`src/rtl/dec_pipe_stage.sv`:
```
// Decode stage: register file with write-back bypass, immediate generation, destination
// select, load-use interlock and a registered ID/EX bundle behind a valid/ready handshake.
module dec_pipe_stage #(
  parameter int DATA_W   = 32,
  parameter int NREGS    = 32,
  parameter int ADDR_W   = 32,
  parameter int LINK_REG = NREGS - 1,
  localparam int AW      = $clog2(NREGS)
) (
  input  logic              Clock,
  input  logic              Reset,
  input  logic              InValid,
  output logic              InReady,
  input  logic [31:0]       Instruction,
  input  logic [ADDR_W-1:0] InstrAddrIn,
  input  logic [1:0]        RegDst,
  input  logic [1:0]        ImmMode,
  input  logic              MemReadCtl,
  input  logic              RegWriteCtl,
  input  logic              UsesRt,
  input  logic              Flush,
  input  logic              WbEn,
  input  logic [AW-1:0]     WbAddr,
  input  logic [DATA_W-1:0] WbData,
  input  logic              OutReady,
  output logic              OutValid,
  output logic [ADDR_W-1:0] OutInstrAddr,
  output logic [DATA_W-1:0] OutRsData,
  output logic [DATA_W-1:0] OutRtData,
  output logic [DATA_W-1:0] OutImm,
  output logic [AW-1:0]     OutRsAddr,
  output logic [AW-1:0]     OutRtAddr,
  output logic [AW-1:0]     OutDstAddr,
  output logic              OutMemRead,
  output logic              OutRegWrite,
  output logic [15:0]       StallCount
);

  logic [DATA_W-1:0] rf_q [NREGS];

  logic              valid_q, valid_d, load_en;
  logic [ADDR_W-1:0] addr_q;
  logic [DATA_W-1:0] rs_data_q, rt_data_q, imm_q;
  logic [DATA_W-1:0] rs_data_d, rt_data_d, imm_d;
  logic [AW-1:0]     rs_addr_q, rt_addr_q, dst_q;
  logic [AW-1:0]     rs_idx, rt_idx, rd_idx, dst_d;
  logic              mem_read_q, reg_write_q;
  logic [15:0]       stall_q, stall_d;
  logic              hazard;

  assign rs_idx = Instruction[21 +: AW];
  assign rt_idx = Instruction[16 +: AW];
  assign rd_idx = Instruction[11 +: AW];

  function automatic logic [DATA_W-1:0] read_reg(input logic [AW-1:0] idx);
    if (idx == '0)                 return '0;
    else if (WbEn && WbAddr == idx) return WbData;
    else                            return rf_q[idx];
  endfunction

  // NOTE: the register file is cleared on reset, so it needs the reset loop and cannot map
  // onto a plain RAM macro.
  always_ff @(posedge Clock or posedge Reset) begin
    if (Reset) begin
      for (int i = 0; i < NREGS; i++) rf_q[i] <= '0;
    end else if (WbEn && WbAddr != '0) begin
      rf_q[WbAddr] <= WbData;
    end
  end

  assign hazard = valid_q && mem_read_q && dst_q != '0 &&
                  (dst_q == rs_idx || (UsesRt && dst_q == rt_idx));

  assign InReady = !Reset && !Flush && !hazard && (!valid_q || OutReady);

  // NOTE: every signal gets a default before the case/if tree so no latch can be inferred.
  always_comb begin
    rs_data_d = read_reg(rs_idx);
    rt_data_d = read_reg(rt_idx);
    imm_d     = '0;
    dst_d     = rt_idx;
    unique case (ImmMode)
      2'b00: imm_d = DATA_W'($signed(Instruction[15:0]));
      2'b01: imm_d = DATA_W'(Instruction[15:0]);
      2'b10: imm_d = DATA_W'($signed({Instruction[15:0], 16'h0000}));
      2'b11: imm_d = DATA_W'(Instruction[25:0]);
    endcase
    unique case (RegDst)
      2'b01:   dst_d = rd_idx;
      2'b10:   dst_d = AW'(LINK_REG);
      default: dst_d = rt_idx;
    endcase
  end

  always_comb begin
    load_en = 1'b0;
    valid_d = valid_q;
    stall_d = stall_q;
    if (Flush) begin
      valid_d = 1'b0;
    end else if (InValid && InReady) begin
      load_en = 1'b1;
      valid_d = 1'b1;
    end else if (OutReady) begin
      valid_d = 1'b0;
    end
    if (InValid && hazard && !Flush && stall_q != 16'hFFFF) stall_d = stall_q + 16'd1;
  end

  // NOTE: sequential state uses non-blocking assignments so every register samples
  // pre-edge values regardless of statement order.
  always_ff @(posedge Clock or posedge Reset) begin
    if (Reset) begin
      valid_q     <= 1'b0;
      addr_q      <= '0;
      rs_data_q   <= '0;
      rt_data_q   <= '0;
      imm_q       <= '0;
      rs_addr_q   <= '0;
      rt_addr_q   <= '0;
      dst_q       <= '0;
      mem_read_q  <= 1'b0;
      reg_write_q <= 1'b0;
      stall_q     <= '0;
    end else begin
      valid_q <= valid_d;
      stall_q <= stall_d;
      if (load_en) begin
        addr_q      <= InstrAddrIn;
        rs_data_q   <= rs_data_d;
        rt_data_q   <= rt_data_d;
        imm_q       <= imm_d;
        rs_addr_q   <= rs_idx;
        rt_addr_q   <= rt_idx;
        dst_q       <= dst_d;
        mem_read_q  <= MemReadCtl;
        reg_write_q <= RegWriteCtl;
      end
    end
  end

  assign OutValid     = valid_q;
  assign OutInstrAddr = addr_q;
  assign OutRsData    = rs_data_q;
  assign OutRtData    = rt_data_q;
  assign OutImm       = imm_q;
  assign OutRsAddr    = rs_addr_q;
  assign OutRtAddr    = rt_addr_q;
  assign OutDstAddr   = dst_q;
  assign OutMemRead   = mem_read_q;
  assign OutRegWrite  = reg_write_q;
  assign StallCount   = stall_q;

endmodule

```
`config.mk`:
```
export PLATFORM = ihp-sg13g2
export DESIGN_NAME = dec_pipe_stage
export DESIGN_NICKNAME = d
export VERILOG_FILES = /design/src/rtl/dec_pipe_stage.sv
export SDC_FILE = /design/constraint.sdc
export NUM_CORES = 2
export LEC_CHECK = 0
export ABC_AREA = 1
export BUFFER_PORTS_ARGS = -buffer_cell sg13g2_buf_1
export CAP_MARGIN = 20
export CORE_UTILIZATION = 45
export DETAILED_ROUTE_END_ITERATION = 7
export GPL_TIMING_DRIVEN = 0
export PLACE_DENSITY = 0.61
export SETUP_SLACK_MARGIN = 0.2
export SYNTH_ARGS = -nofsm -noshare
export SYNTH_HDL_FRONTEND = slang
export SYNTH_SLANG_ARGS = --single-unit
```
`constraint.sdc`:
```
create_clock -name Clock -period 48.1 [get_ports Clock]
set_input_delay 2.405 -clock Clock [delete_from_list [all_inputs] [get_ports Clock]]
set_output_delay 2.405 -clock Clock [all_outputs]
set_load 0.01 [all_outputs]
```
Yosys cells after proc, flatten, opt, wreduce, memory -nomap -nowiden:

Index checks and enable logic that the tools add are counted.

* output and inout port bits: 163
* bits in registers: 1186
* word-level logic and storage cells: 108
* bits of input ports: 114

* reductions and logical operators: 27
* bitwise gates (word level): 3
* order comparisons: 4
* muxes and demuxes: 20
* add/sub/neg operators: 1
* equality and inequality tests: 10

Operator list (number)
* $bwmux 1024: 1
* $bmux 32 s5: 2
* $mux 32: 9
* $demux 32 s5: 1
* $pmux 32 s4: 1
* $eq 5x5->1: 4
* $ge 6x6->1 const B: 3
* $not 5->6: 3
* $add 16x1->16 const B: 1
* $ne 16x16->1 const B: 1
* $logic_and 1x1->1: 15
* $logic_not 5->1: 2
* $pmux 5 s2: 1
* $reduce_bool 5->1: 2
* $eq 2x2->1 const B: 3
* $lt 6x1->1 const B: 1
* $mux 1: 5
* $eq 2x1->1 const B: 2
* $logic_not 1->1: 4
* $reduce_bool 3->1: 1
* $logic_not 2->1: 1
* $logic_or 1x1->1: 2

Depth between registers and ports, before layout:

* depth in word-level cells: 10
* gate-level depth with buffers: 18
* gate-level depth less buffers: 14

Worst setup path after synthesis:

Ideal clock, no wire load.

* kind: input to output
* start: input Instruction[16]
* end: output InReady
* cell stages on the path: 7
* data required time: 45.695 ns
* path buffers: 1
* data arrival time: 2.943 ns
* setup slack: 42.752 ns
* path through: buf_4 > xor2_1 > nor3_1 > nand2_1 > nand2_1 > nand2_2 > and2_1

* cells in the longest elaborated chain, start to end: 7

RTL lines
* start: declaration: line 14 `input logic [31:0] Instruction,`
* $eq 5x5->1: line 72 `(dst_q == rs_idx || (UsesRt && dst_q == rt_idx));`
* $logic_and 1x1->1: line 72
* $logic_or 1x1->1: line 72
* $logic_and 1x1->1: line 71 `assign hazard = valid_q && mem_read_q && dst_q != '0 &&`
* $logic_not 1->1: line 74 `assign InReady = !Reset && !Flush && !hazard && (!valid_q || OutReady);`
* $logic_and 1x1->1 (2 in series): line 74
* end: declaration: line 13 `output logic InReady,`

No other way between the ends.

Worst setup path after layout:

* start: input Instruction[21]
* end: register rs_data_q[31] (netlist: OutRsData[31])

* cells in the longest elaborated chain, start to end: 9
* elaborated cells on any way between the ends: 18
* those cells by class: 2 x eq/ne; 7 x mux; 1 x bitwise; 8 x reduce/logical

RTL lines
* parallel branches: the longest is 9 deep, another holds $bmux 32 s5
* end signal: assignment: line 130 `rs_data_q <= rs_data_d;`
* end: declaration: line 43 `logic [DATA_W-1:0] rs_data_q, rt_data_q, imm_q;`

Several ways; the timed one is not identified. The select of a mux whose other input is x is not followed.
A chain may end at the register's enable or synchronous reset.

==> results.py <==
metrics = {
    "status": {
        "status": "finished with violations",
        "violations": "max-fanout violations",
    },
    "detailed_routing": {
        "drt_iter0_markers": 18770,
        "wl_mm": 667.6,
        "via_count": 84170,
        "viasPerCell": 9.048,
        "ant_nets": 0,
        "dr.pass1.iters": 8,
        "route.detailed.wl_per_inst_um": 71.77,
        "route.detailed.drc": 0,
    },
    "floorplanning": {
        "rows": 132,
        "boundaryPins": 277,
        "die_y_um": 539.1,
        "fp.dieW_um": 539.1,
        "initial_utilization_pct": 45.52,
        "die_area_um2": 290700,
        "n_tap_cell": 0,
        "coreArea_um2": 251200,
    },
    "yosys": {
        "seq_area_frac_synth_pct": 49.44,
        "synthesis.nets": 8025,
        "yosys-top-cells-area": "dfrbpq_1, o21ai_1, nand2_1",
        "synth_area_um2": 114400,
        "synth_ff_type": "dfrbpq_1",
        "avgSynthCellArea_um2": 14.46,
        "ys_types": 33,
        "synthCells": 7911,
        "yosysWarnings": 1,
        "yosysTopAreaCellShare_pct": 49.44,
        "yosys_register_bits": 1154,
        "synth_most_common_cell": "o21ai_1",
        "synth_common_cells": "o21ai_1, nand2_1, dfrbpq_1, a21oi_1, nand3_1",
        "synth_area_leader_cell": "dfrbpq_1",
    },
    "global_route": {
        "grt_usage_pct": 28.25,
        "grt_max_degree": 17,
        "overflow": 0,
        "first_global_vias": 70090,
        "grt_first_pass_wirelength_mm": 825.4,
        "antenna_found_initial": 8,
    },
    "pwr": {
        "total_power_uw": 3062,
        "leakagePower_uw": 8.145,
        "power_density_nw_per_um2": 23.12,
        "peakVddDrop_v": 0.001365,
    },
    "sta": {
        "finalHoldViolations": 0,
        "finalSetupTns_ns": 0,
        "fin_crit_sh_pct": 13.40,
        "maxSlewHeadroom_pct": 61.26,
        "worstMarginPinSlew_ns": 0.9714,
        "max_freq_mhz": 155.1,
        "hold_slack_ns": 0.2846,
        "drv_fanout": 2,
        "fin_crit_ns": 6.447,
        "finalSetupViolCount": 0,
        "rsz0062_at_grt": "no",
        "slew_violations": 0,
        "skew_ns": 0.02260,
    },
    "worst_hold_path": {
        "hp-class": "flop to flop",
    },
    "clock_network": {
        "clk_latency_ns": 0.46,
        "root_buffer": "buf_16",
        "cts.sinks": 1154,
        "cts_tree": "done",
        "clk_pin_slew_ns": 0.02,
        "clk_path_buf_depth": 4,
        "hold_buffers": 0,
        "cts_buffers": 194,
        "htree_levels": 5,
        "cts_setup_buffers": 0,
        "ctsResizeCount": 0,
    },
    "final_layout": {
        "nets": 9391,
        "area_delta_synth_final_pct": 15.81,
        "drive_gt1_share_pct": 7.879,
        "num-fill-cells": 14510,
        "instances_no_fill": 9302,
    },
    "place": {
        "post-dp-hpwl_mm": 532.8,
        "dp.cells": 9081,
        "place_congestion": 0.7870,
        "portBuffers": 251,
    },
    "run": {
        "drv_cap": 0,
    },
    "worst_setup_path": {
        "arrival_ns": 6.77,
        "critPathMaxFanout": 8,
        "endpoint_kind": "flop",
        "crit_type": "input pin to flop",
        "crit_required_ns": 48.42,
        "worst_setup_path_start_kind": "input pin",
    },
}
==> final timing paths <==
| path | startpoint | end | slack (ns) | depth (start not counted) |
|---|---|---|---|---|
| hold reg to reg | rf_q[900] | rf_q[900] | 0.28 | 2 |
| setup reg to reg | OutDstAddr[4] | OutRtData[2] | 44.75 | 15 |
| max in group asynchronous | Reset | rf_q[376] | 43.98 | 8 |
| min in group asynchronous | Reset | rf_q[766] | 3.03 | 5 |
| setup / recovery | Instruction[21] | OutRsData[31] | 41.65 | 17 |
| hold / removal | rf_q[900] | rf_q[900] | 0.28 | 2 |
==> placed cells by master (no fill, tap or decap), drive strengths merged, types with 10 or more instances in the layout <==
| cell | netlist | routed |
|---|---|---|
| buf | 768 | 2148 |
| o21ai | 1739 | 1739 |
| nand2 | 1663 | 1663 |
| dfrbpq | 1154 | 1154 |
| a21oi | 815 | 815 |
| nand3 | 475 | 475 |
| inv | 470 | 470 |
| nand2b | 185 | 185 |
| nor2 | 152 | 152 |
| a22oi | 120 | 120 |
| nor3 | 102 | 102 |
| a21o | 53 | 53 |
| nand4 | 43 | 43 |
| mux2 | 39 | 39 |
| a221oi | 34 | 34 |
| nand3b | 20 | 20 |
| and2 | 17 | 17 |
| nor2b | 15 | 15 |
| nor4 | 14 | 14 |
| xnor2 | 12 | 12 |
| antennanp | 0 | 11 |
| xor2 | 10 | 10 |
==> registers in the layout, summed over array words and instances, names as in the netlist <==
name	count
OutInstrAddr	32
OutValid	1
OutDstAddr	5
rf_q	992
OutRtAddr	5
OutRsAddr	5
OutMemRead	1
OutRegWrite	1
StallCount	16
OutRsData	32
OutImm	32
OutRtData	32
==> critical path: stages <==
cell      delay [ns]
buf_2           0.09
buf_4           0.11
buf_1           0.38
nor2_1          0.25
buf_2           0.21
buf_8           0.11
buf_1           0.17
buf_4           0.21
buf_1           0.49
buf_4           0.36
buf_1           0.71
a221oi_1        0.23
a22oi_1         0.34
nand3_1         0.19
nand2_1         0.06
nand3_1         0.33
nand2_1         0.08
==> layout make-up <==
class	count	area (um^2)	area share, %
inverter	470	2575	1.944
clock buffer	210	9526	7.192
antenna	11	59.88	0.04521
multi-input combinational	5519	48120	36.33
sequential	1154	56530	42.69
buffer	768	7136	5.388
timing repair buffer	1170	8491	6.412
==> kinds of logic after synthesis <==
kind of cell / share of synthesized area, %
AO/OA/AOI/OAI: 22.42
flip-flops: 49.44
buffers and inverters: 8.492
AND/OR/NAND/NOR: 18.76
multiplexers: 0.6188
XOR/XNOR: 0.2792
==> routing by layer <==
metal / GRT usage (%) / wire length (um) / vias up / part of all wire, %
Metal5: 7.117 / 78740 / - / 12
Metal1: - / - / 30410 / -
Metal2: 47.08 / 192500 / 37250 / 29
Metal3: 40.81 / 237800 / 10500 / 36
Metal4: 19.55 / 158500 / 6009 / 24
==> per-stage QoR <==
stage	util, %	instance area [um^2]	worst slack (ns)
after floorplan	-	114400	26.18
after global placement	46.24	116200	17.85
after detailed placement	48.90	122900	41.66
after CTS	52.69	132400	42.21
after global routing	52.70	132400	42.18
final	52.71	132400	41.65
==> power breakdown <==
part           internal, uW  switching [uW]  total (uW)
sequential             1530             110        1640
clock                   635             333         975
combinational           125             319         445
total                  2290             763        3060
Note: power is estimated with default switching activity, not from simulation.
